<file path="config.mk">
export PLATFORM = asap7
export DESIGN_NAME = alu_cmd_sequencer_flat
export DESIGN_NICKNAME = d
export VERILOG_FILES = /design/src/rtl/alu_cmd_sequencer_pkg.sv /design/src/rtl/alu_cmd_sequencer_if.sv /design/src/rtl/alu_cmd_sequencer_fifo.sv /design/src/rtl/alu_cmd_sequencer.sv /design/src/flat_wrapper.sv
export SDC_FILE = /design/constraint.sdc
export NUM_CORES = 1
export LEC_CHECK = 0
export BUFFER_PORTS_ARGS = -buffer_cell BUFx2_ASAP7_75t_R
export CAP_MARGIN = 20
export CORE_ASPECT_RATIO = 0.9
export CORE_MARGIN = 0.5
export CORE_UTILIZATION = 55
export CORNER = BC
export DETAILED_ROUTE_END_ITERATION = 8
export PLACE_DENSITY = 0.78
export SETUP_SLACK_MARGIN = 20.0
export SYNTH_ARGS = -nofsm -noshare
export SYNTH_HDL_FRONTEND = slang
export SYNTH_HIERARCHICAL = 1
export SYNTH_MINIMUM_KEEP_SIZE = 0
export SYNTH_SLANG_ARGS = --single-unit
</file>
<file path="constraint.sdc">
# times in ps, capacitances in fF
create_clock -name clk -period 315 [get_ports clk]
set_input_delay 0 -clock clk [delete_from_list [all_inputs] [get_ports clk]]
set_output_delay 0 -clock clk [all_outputs]
set_load 2 [all_outputs]
</file>
<file path="src/rtl/alu_cmd_sequencer_pkg.sv">
// Shared definitions for the ALU command sequencer.
// Provides the opcode constants, the packed command word stored in the
// command FIFO, and the sequencer FSM state encoding.
package alu_seq_pkg;

    localparam logic [2:0] OP_ADD = 3'b000;
    localparam logic [2:0] OP_AND = 3'b001;
    localparam logic [2:0] OP_OR  = 3'b010;
    localparam logic [2:0] OP_XOR = 3'b011;
    localparam logic [2:0] OP_NOT = 3'b100;

    typedef struct packed {
        logic [2:0] sel;
        logic [3:0] b;
        logic [3:0] a;
    } alu_cmd_t;

    typedef enum logic [1:0] {
        IDLE = 2'd0,
        WAIT = 2'd1,
        HOLD = 2'd2
    } seq_state_e;

endpackage

</file>
<file path="src/rtl/alu_cmd_sequencer_if.sv">
// Bus bundle for the ALU command sequencer.
// Groups the command port (valid/ready), the registered ALU operand lines
// and the ALU result input, the result port (valid/ready) and the status
// outputs busy/count.
//   slave  : the sequencer side
//   master : the environment side (command source, ALU, result sink)
// Optional macro ALU_SEQ_ZERO_FLAG_EN adds the res_zero result flag.
interface alu_cmd_sequencer_if #(
    parameter int DEPTH = 4
) ();
    logic                     cmd_valid;
    logic                     cmd_ready;
    logic [3:0]               cmd_a;
    logic [3:0]               cmd_b;
    logic [2:0]               cmd_sel;
    logic [3:0]               alu_a;
    logic [3:0]               alu_b;
    logic [2:0]               alu_sel;
    logic [7:0]               alu_result;
    logic                     res_valid;
    logic                     res_ready;
    logic [7:0]               res_data;
    logic [2:0]               res_sel;
    logic                     busy;
    logic [$clog2(DEPTH):0]   count;
`ifdef ALU_SEQ_ZERO_FLAG_EN
    logic                     res_zero;
`endif

    modport slave (
        input  cmd_valid, cmd_a, cmd_b, cmd_sel, alu_result, res_ready,
        output cmd_ready, alu_a, alu_b, alu_sel, res_valid, res_data, res_sel,
               busy, count
`ifdef ALU_SEQ_ZERO_FLAG_EN
        , output res_zero
`endif
    );

    modport master (
        output cmd_valid, cmd_a, cmd_b, cmd_sel, alu_result, res_ready,
        input  cmd_ready, alu_a, alu_b, alu_sel, res_valid, res_data, res_sel,
               busy, count
`ifdef ALU_SEQ_ZERO_FLAG_EN
        , input res_zero
`endif
    );
endinterface

</file>
<file path="src/rtl/alu_cmd_sequencer_fifo.sv">
// Command FIFO for the ALU command sequencer.
// Synchronous FIFO of alu_cmd_t, DEPTH entries (power of 2, >= 2).
// Ports: clk, rst (sync, active-high), push/push_data, pop/pop_data (head,
// valid when !empty), full, empty, count (registered occupancy).
// A push while full and a pop while empty are ignored; the head is only
// readable from the cycle after it was written (no bypass).
module alu_seq_fifo
    import alu_seq_pkg::*;
#(
    parameter int DEPTH = 4
) (
    input  logic                    clk,
    input  logic                    rst,
    input  logic                    push,
    input  alu_cmd_t                push_data,
    input  logic                    pop,
    output alu_cmd_t                pop_data,
    output logic                    full,
    output logic                    empty,
    output logic [$clog2(DEPTH):0]  count
);
    localparam int AW = $clog2(DEPTH);
    localparam logic [AW:0] DEPTH_C = (AW+1)'(DEPTH);

    alu_cmd_t       mem_q [DEPTH];
    logic [AW-1:0]  wr_ptr_q, wr_ptr_d;
    logic [AW-1:0]  rd_ptr_q, rd_ptr_d;
    logic [AW:0]    count_q, count_d;
    logic           push_en, pop_en;

    assign full     = (count_q == DEPTH_C);
    assign empty    = (count_q == '0);
    assign count    = count_q;
    assign pop_data = mem_q[rd_ptr_q];
    assign push_en  = push && !full;
    assign pop_en   = pop && !empty;

    always_comb begin
        wr_ptr_d = wr_ptr_q;
        rd_ptr_d = rd_ptr_q;
        count_d  = count_q;
        if (push_en) wr_ptr_d = wr_ptr_q + AW'(1);
        if (pop_en)  rd_ptr_d = rd_ptr_q + AW'(1);
        case ({push_en, pop_en})
            2'b10:   count_d = count_q + (AW+1)'(1);
            2'b01:   count_d = count_q - (AW+1)'(1);
            default: count_d = count_q;
        endcase
    end

    always_ff @(posedge clk) begin
        if (rst) begin
            wr_ptr_q <= '0;
            rd_ptr_q <= '0;
            count_q  <= '0;
        end else begin
            wr_ptr_q <= wr_ptr_d;
            rd_ptr_q <= rd_ptr_d;
            count_q  <= count_d;
        end
    end

    // Storage carries no reset: occupancy alone decides what is valid.
    always_ff @(posedge clk) begin
        if (push_en) mem_q[wr_ptr_q] <= push_data;
    end

endmodule

</file>
<file path="src/rtl/alu_cmd_sequencer.sv">
// ALU command sequencer (top).
// Accepts {sel, b, a} commands on bus.cmd_* (valid/ready), queues them in a
// DEPTH-entry FIFO, issues one at a time on registered bus.alu_* lines,
// captures bus.alu_result ALU_LAT edges after issue and presents it in order
// on bus.res_* (valid/ready). bus.busy / bus.count report activity/occupancy.
// Ports: clk, rst (sync, active-high), bus (alu_cmd_sequencer_if.slave).
// Optional macro ALU_SEQ_ZERO_FLAG_EN adds bus.res_zero (result == 0).
module alu_cmd_sequencer
    import alu_seq_pkg::*;
#(
    parameter int DEPTH   = 4,
    parameter int ALU_LAT = 1
) (
    input  logic                  clk,
    input  logic                  rst,
    alu_cmd_sequencer_if.slave    bus
);
    localparam int CW = $clog2(ALU_LAT + 1);
    localparam int AW = $clog2(DEPTH);

    seq_state_e     state_q, state_d;
    logic [CW-1:0]  wait_cnt_q, wait_cnt_d;
    logic [3:0]     alu_a_q, alu_a_d;
    logic [3:0]     alu_b_q, alu_b_d;
    logic [2:0]     alu_sel_q, alu_sel_d;
    logic [7:0]     res_data_q, res_data_d;
    logic [2:0]     res_sel_q, res_sel_d;
    logic           res_valid_q, res_valid_d;
    logic           res_zero_q, res_zero_d;

    logic           fifo_push, fifo_pop, fifo_full, fifo_empty;
    alu_cmd_t       push_cmd, head_cmd;
    logic [AW:0]    fifo_count;

    assign push_cmd  = {bus.cmd_sel, bus.cmd_b, bus.cmd_a};
    // Ready comes from registered occupancy only: a pop in the same cycle
    // does not open a slot for a push while full.
    assign fifo_push = bus.cmd_valid && !fifo_full;

    alu_seq_fifo #(.DEPTH(DEPTH)) u_fifo (
        .clk       (clk),
        .rst       (rst),
        .push      (fifo_push),
        .push_data (push_cmd),
        .pop       (fifo_pop),
        .pop_data  (head_cmd),
        .full      (fifo_full),
        .empty     (fifo_empty),
        .count     (fifo_count)
    );

    // State register (plus the datapath registers it sequences)
    always_ff @(posedge clk) begin
        if (rst) begin
            state_q     <= IDLE;
            wait_cnt_q  <= '0;
            alu_a_q     <= '0;
            alu_b_q     <= '0;
            alu_sel_q   <= '0;
            res_data_q  <= '0;
            res_sel_q   <= '0;
            res_valid_q <= 1'b0;
            res_zero_q  <= 1'b0;
        end else begin
            state_q     <= state_d;
            wait_cnt_q  <= wait_cnt_d;
            alu_a_q     <= alu_a_d;
            alu_b_q     <= alu_b_d;
            alu_sel_q   <= alu_sel_d;
            res_data_q  <= res_data_d;
            res_sel_q   <= res_sel_d;
            res_valid_q <= res_valid_d;
            res_zero_q  <= res_zero_d;
        end
    end

    // Next-state logic
    always_comb begin
        state_d = state_q;
        case (state_q)
            IDLE:    if (!fifo_empty) state_d = WAIT;
            WAIT:    if (wait_cnt_q == CW'(1)) state_d = HOLD;
            HOLD:    if (bus.res_ready) state_d = fifo_empty ? IDLE : WAIT;
            default: state_d = IDLE;
        endcase
    end

    // Output / datapath logic
    always_comb begin
        fifo_pop    = 1'b0;
        wait_cnt_d  = wait_cnt_q;
        alu_a_d     = alu_a_q;
        alu_b_d     = alu_b_q;
        alu_sel_d   = alu_sel_q;
        res_data_d  = res_data_q;
        res_sel_d   = res_sel_q;
        res_valid_d = res_valid_q;
        res_zero_d  = res_zero_q;
        case (state_q)
            IDLE: begin
                if (!fifo_empty) begin
                    fifo_pop   = 1'b1;
                    alu_a_d    = head_cmd.a;
                    alu_b_d    = head_cmd.b;
                    alu_sel_d  = head_cmd.sel;
                    wait_cnt_d = CW'(ALU_LAT);
                end
            end
            WAIT: begin
                wait_cnt_d = wait_cnt_q - CW'(1);
                if (wait_cnt_q == CW'(1)) begin
                    res_data_d  = bus.alu_result;
                    res_sel_d   = alu_sel_q;
                    res_zero_d  = (bus.alu_result == 8'h00);
                    res_valid_d = 1'b1;
                end
            end
            HOLD: begin
                if (bus.res_ready) begin
                    res_valid_d = 1'b0;
                    // Back-to-back issue: reload while the result leaves.
                    if (!fifo_empty) begin
                        fifo_pop   = 1'b1;
                        alu_a_d    = head_cmd.a;
                        alu_b_d    = head_cmd.b;
                        alu_sel_d  = head_cmd.sel;
                        wait_cnt_d = CW'(ALU_LAT);
                    end
                end
            end
            default: ;
        endcase
    end

    assign bus.cmd_ready = !fifo_full;
    assign bus.alu_a     = alu_a_q;
    assign bus.alu_b     = alu_b_q;
    assign bus.alu_sel   = alu_sel_q;
    assign bus.res_valid = res_valid_q;
    assign bus.res_data  = res_data_q;
    assign bus.res_sel   = res_sel_q;
    assign bus.busy      = (state_q != IDLE) || !fifo_empty;
    assign bus.count     = fifo_count;
`ifdef ALU_SEQ_ZERO_FLAG_EN
    assign bus.res_zero  = res_zero_q;
`else
    logic unused_zero;
    assign unused_zero   = res_zero_q;
`endif

endmodule

</file>
<file path="src/flat_wrapper.sv">
// flat-port wrapper written by rule: the top's interface ports become plain ports
module alu_cmd_sequencer_flat import alu_seq_pkg::*;
#(
    parameter int DEPTH   = 4,
    parameter int ALU_LAT = 1
)
  (clk, rst, bus_cmd_valid, bus_cmd_a, bus_cmd_b, bus_cmd_sel, bus_alu_result, bus_res_ready, bus_cmd_ready, bus_alu_a, bus_alu_b, bus_alu_sel, bus_res_valid, bus_res_data, bus_res_sel, bus_busy, bus_count);
  alu_cmd_sequencer_if #(.DEPTH(DEPTH)) bus_i ();
  input  logic clk;
  input  logic rst;
  input wire logic [$bits(bus_i.cmd_valid)-1:0] bus_cmd_valid;
  input wire logic [$bits(bus_i.cmd_a)-1:0] bus_cmd_a;
  input wire logic [$bits(bus_i.cmd_b)-1:0] bus_cmd_b;
  input wire logic [$bits(bus_i.cmd_sel)-1:0] bus_cmd_sel;
  input wire logic [$bits(bus_i.alu_result)-1:0] bus_alu_result;
  input wire logic [$bits(bus_i.res_ready)-1:0] bus_res_ready;
  output wire logic [$bits(bus_i.cmd_ready)-1:0] bus_cmd_ready;
  output wire logic [$bits(bus_i.alu_a)-1:0] bus_alu_a;
  output wire logic [$bits(bus_i.alu_b)-1:0] bus_alu_b;
  output wire logic [$bits(bus_i.alu_sel)-1:0] bus_alu_sel;
  output wire logic [$bits(bus_i.res_valid)-1:0] bus_res_valid;
  output wire logic [$bits(bus_i.res_data)-1:0] bus_res_data;
  output wire logic [$bits(bus_i.res_sel)-1:0] bus_res_sel;
  output wire logic [$bits(bus_i.busy)-1:0] bus_busy;
  output wire logic [$bits(bus_i.count)-1:0] bus_count;
  assign bus_i.cmd_valid = bus_cmd_valid;
  assign bus_i.cmd_a = bus_cmd_a;
  assign bus_i.cmd_b = bus_cmd_b;
  assign bus_i.cmd_sel = bus_cmd_sel;
  assign bus_i.alu_result = bus_alu_result;
  assign bus_i.res_ready = bus_res_ready;
  assign bus_cmd_ready = bus_i.cmd_ready;
  assign bus_alu_a = bus_i.alu_a;
  assign bus_alu_b = bus_i.alu_b;
  assign bus_alu_sel = bus_i.alu_sel;
  assign bus_res_valid = bus_i.res_valid;
  assign bus_res_data = bus_i.res_data;
  assign bus_res_sel = bus_i.res_sel;
  assign bus_busy = bus_i.busy;
  assign bus_count = bus_i.count;
  alu_cmd_sequencer #(.DEPTH(DEPTH), .ALU_LAT(ALU_LAT)) u_core (.clk(clk), .rst(rst), .bus(bus_i));
endmodule
</file>
**After elaboration in Yosys (flattened, before gate mapping)**

Memory sizes are Yosys's and may differ from the RTL's. A register that Yosys moved wholly into a read port is not among the register bits.
Cells that the tools add are included.

- Bits of input ports: 23
- RAM bits: 44
- Memories kept: 1
- Register bits: 33

- Reduce and logical (&&, ||, !) cells: 18
- Add/sub/neg operators: 5
- Multiplexer cells: 28
- Equality and inequality tests: 8

Memories:

| name | words | width | rd ports | clocked after memory_dff | wr ports | RTL line | text |
|---|---|---|---|---|---|---|---|
| u_core.u_fifo.mem_q | 4 | 11 | 1 | 1 | 1 | alu_cmd_sequencer_fifo.sv:25 | `alu_cmd_t mem_q [DEPTH];` |

Operators with widths:

| kind | number |
|---|---|
| 4-bit 2-to-1 mux | 4 |
| 4-bit case mux with 2 select lines | 2 |
| 3-bit case mux with 2 select lines | 2 |
| 2-bit 2-to-1 mux | 5 |
| 1-bit 2-to-1 mux | 9 |
| 2-bit nonzero test | 4 |
| 3-bit 2-to-1 mux | 2 |
| 2-bit case mux with 3 select lines | 1 |
| 2-bit AND reduction | 3 |
| 3-bit AND reduction | 2 |
| 2-bit by 1-bit adder with 2-bit output, second input constant | 2 |
| 2-bit by 1-bit == test with 1-bit output, second input constant | 2 |
| 2-bit == test, second input constant | 2 |
| 2-bit != test, second input constant | 2 |
| 1-bit case mux with 2 select lines | 2 |
| 3-bit by 1-bit adder with 3-bit output, second input constant | 1 |
| 3-bit == test, second input constant | 1 |
| 1-bit logical AND | 3 |
| 3-bit logical NOT | 1 |
| 1-bit case mux with 3 select lines | 1 |
| 3-bit nonzero test | 1 |
| 3-bit by 1-bit subtractor with 3-bit output, second input constant | 1 |
| 1-bit logical NOT | 2 |
| 2-bit logical NOT | 1 |
| other kinds (3) | 3 |

**Depth between registers and ports, before layout**

- Depth in word-level cells: 7
- Gate-level depth with buffers: 9

**By module**

The synthesis kept the hierarchy.

Modules (own cells, without submodules):

| module | times used | area each (um^2) | cells each |
|---|---|---|---|
| alu_seq_fifo | 1 | 36.800 | 296 |
| alu_cmd_sequencer | 1 | 16.155 | 125 |

**Least setup slack after synthesis**

Ideal clock, no wire load.

- Kind: reg-to-reg
- Start point: reg u_core.u_fifo.count_q[0], in the netlist u_core/u_fifo/count[0]
- End point: reg (tool-made name)
- Setup time: 15.2 ps
- Slack: 102.5 ps
- Arrival: 197.3 ps
- Cell stages (with the launch flop): 9
- Required time: 299.8 ps
- Path through: DFFHQNx1 > AND3x1 > BUFx6f > NOR3x1 > BUFx3 > INVx1 > OR3x1 > XOR2x1 > AND2x2

RTL lines:

| item | RTL line | text |
|---|---|---|
| from (decl) | alu_cmd_sequencer_fifo.sv:28 | `logic [AW:0] count_q, count_d;` |
| from (signal assigned) | alu_cmd_sequencer_fifo.sv:59 | `count_q <= count_d;` |

==> qor.txt <==
outcome = finished clean
sequential area share after synthesis = 0.435
maximum VDD drop = 5.92 mV
Data arrival, critical path = 276 ps
GRT Total Usage = 0.105
vias per cell = 6.57
CP max FO = 17
sw frac = 0.298
Syn Inst Count = 421
clk sinks = 79
Root Buffer = BUFx2
Die ar. = 117 um2
Synthesized Nets = 444
LEAKAGE = 36.7 nW
# IOs = 51
vias in the first global route = 3,597
Die W = 11.3 um
Synth Cell Area = 53.0 um2
final WL = 976 um
min Tclk post-route = 237 ps
Worst-Skew Late Latency = 48 ps
Core Area = 94.2 um2
syn avg cell area = 0.126 um2
global route total overflow = 0
Clk network pwr share = 0.172
Post-DP Area = 55.6 um2
worst hold margin = 1.69 ps
routed len/inst = 1.65 um
Worst-Margin Slew = 103 ps
first-pass GRT wire length = 1600 um
most common cell after layout, fill and taps aside = BUFx2
final-stage net count = 543
antenna-violating nets left = 0
port bufs = 50
HPWL Detailed = 622 um
Rows = 34
Routability Congestion = 0.534
Max Slew Vio Count = 0
Final Hold Fails = 0
Comb pwr share = 0.326
CP Launch Type = register
post_cts resized = 0
CTS buffer count = 9
DR vias = 3,887
sw power = 0.361 mW
Tcrit/Tclk final = 0.753
chip height = 10.3 um
Sequential Power Share = 0.502
commonest cells after routing, fill and taps aside = BUFx2, DFFHQNx1, INVx1
max cap viols = 0
final setup violation count = 0
largest net degree at the start of global routing = 26
highest clock rate = 4220 MHz
Synth Register Bits = 79
Diodes inserted = 0
residual DRC count = 0
DR iter-0 viols = 102
Max Clock Skew = 5.17 ps
H-tree Lvls = 3
PwrDens = 19,600 nW/um2
Int Pwr = 0.850 mW
Synth Warn # = 34
area delta synth->final = 16.6%
final instance area = 61.8 um2
Worst Setup Path Type = reg -> reg
DRT Pass-1 Iters = 4
unrepaired setup endpoints after global routing = false
post-synthesis cell type count = 28
CTS clk-pin slew, worst paths = 29 ps
Setup TNS Final = 0 ps
clk buf depth = 2
CP Capture Type = register
TritonCTS clock tree = built
Worst Hold Class = in -> reg
worst rel slew slack = 0.680
Worst EP required = 354 ps
Starting Density = 0.562
share of layout cells above drive strength 1 = 0.406
## cells in the mapped netlist (all sizes together)
cell type | count | area, um2
DFFHQN | 79 | 23.0
INV | 71 | 3.13
AO21 | 58 | 5.22
OA211 | 38 | 4.43
BUF | 32 | 3.37
AND3 | 29 | 2.54
NOR2 | 27 | 2.42
NAND2 | 25 | 2.25
OR4 | 22 | 2.25
OA21 | 19 | 1.94
OR3 | 7 | 0.612
AND2 | 5 | 0.496
AOI21 | 2 | 0.233
OAI21 | 2 | 0.233
XOR2 | 2 | 0.335
AOI22 | 1 | 0.146
NOR3 | 1 | 0.160
XNOR2 | 1 | 0.160
## cells by family after synthesis
family,Yosys count,synth area share
AOI/OAI and AO/OA,120,0.230
and+or+nand+nor,116,0.202
DFF,79,0.435
buffers and inverters,103,0.123
xor gates and xnor gates,3,0.00936
## sequential cells by signal, indices dropped and copies added, names as in the netlist, named ones only
name	flops
u_core/u_fifo/mem_q	44
u_core/bus.res_data	8
u_core/bus.alu_a	4
u_core/bus.alu_b	4
u_core/bus.alu_sel	3
u_core/bus.res_sel	3
u_core/u_fifo/count	3
u_core/state_q	2
u_core/u_fifo/rd_ptr_q	2
u_core/u_fifo/wr_ptr_q	2
u_core/bus.res_valid	1
u_core/wait_cnt_q	1
## metal layers
metal / GRT usage / wire length [um] / up-vias
M7: 0 / 0 / -
M6: 0 / 0 / 0
M5: 0.0274 / 24 / 0
M4: 0.0265 / 90 / 38
M3: 0.197 / 463 / 201
M2: 0.266 / 398 / 2050
M1: - / - / 1598
## layout make-up
type / instances / area, um2
Multi-Input combinational cell: 239 / 23.4
Fill cell: 522 / 32.4
Timing Repair Buffer: 120 / 8.86
Clock buffer: 13 / 1.15
Clock inverter: 2 / 0.175
Inverter: 71 / 3.13
Tap cell: 68 / 1.98
Sequential cell: 79 / 23.0
## stage by stage
stage	worst slack [ps]	instances	utilization	total power, mW
2_1_floorplan	102	421	-	0.933
3_3_place_gp	81.2	511	0.591	0.967
3_5_place_dp	79.2	511	0.591	0.971
4_1_cts	79.6	592	0.656	1.21
5_1_grt	69.8	592	0.656	1.25
6_report	77.8	592	0.656	1.21
## worst max-delay path, stage by stage (launching register included)
cell	delay, ps
DFFHQNx1	67
AND3x1	32
NOR3x1	41
INVx1	30
OR3x1	24
XOR2x1	17
AND2x2	16
## worst paths after layout
check | startpoint | end | slack, ps | depth (start not counted)
max reg2reg | u_core/u_fifo/count[2]$_SDFFE_PP0P_ | register | 78 | 6
max | u_core/u_fifo/count[2]$_SDFFE_PP0P_ | register | 78 | 6
min reg2reg | u_core/u_fifo/mem_q[2][8]$_DFFE_PP_ | u_core/u_fifo/mem_q[2][8]$_DFFE_PP_ | 45 | 2
min | rst | u_core/u_fifo/wr_ptr_q[1]$_SDFFE_PP0P_ | 2 | 5
## power groups by stage
stage | Clock [mW] | Combinational, mW | Sequential (mW)
5_1_grt | 0.219 | 0.413 | 0.613
3_5_place_dp | 0 | 0.348 | 0.624
4_1_cts | 0.209 | 0.391 | 0.608
3_3_place_gp | 0 | 0.345 | 0.623
2_1_floorplan | 0 | 0.321 | 0.612
6_report | 0.209 | 0.394 | 0.608
## timing repair
| item | 4_1_cts | 5_1_grt |
|---|---|---|
| hold endpoints to repair | 62 | 0 |
| setup buffers | 0 | 0 |
| setup endpoints to repair | 0 | 0 |
| hold buffers | 66 | 0 |
Note: power is estimated with default switching activity, not from simulation.
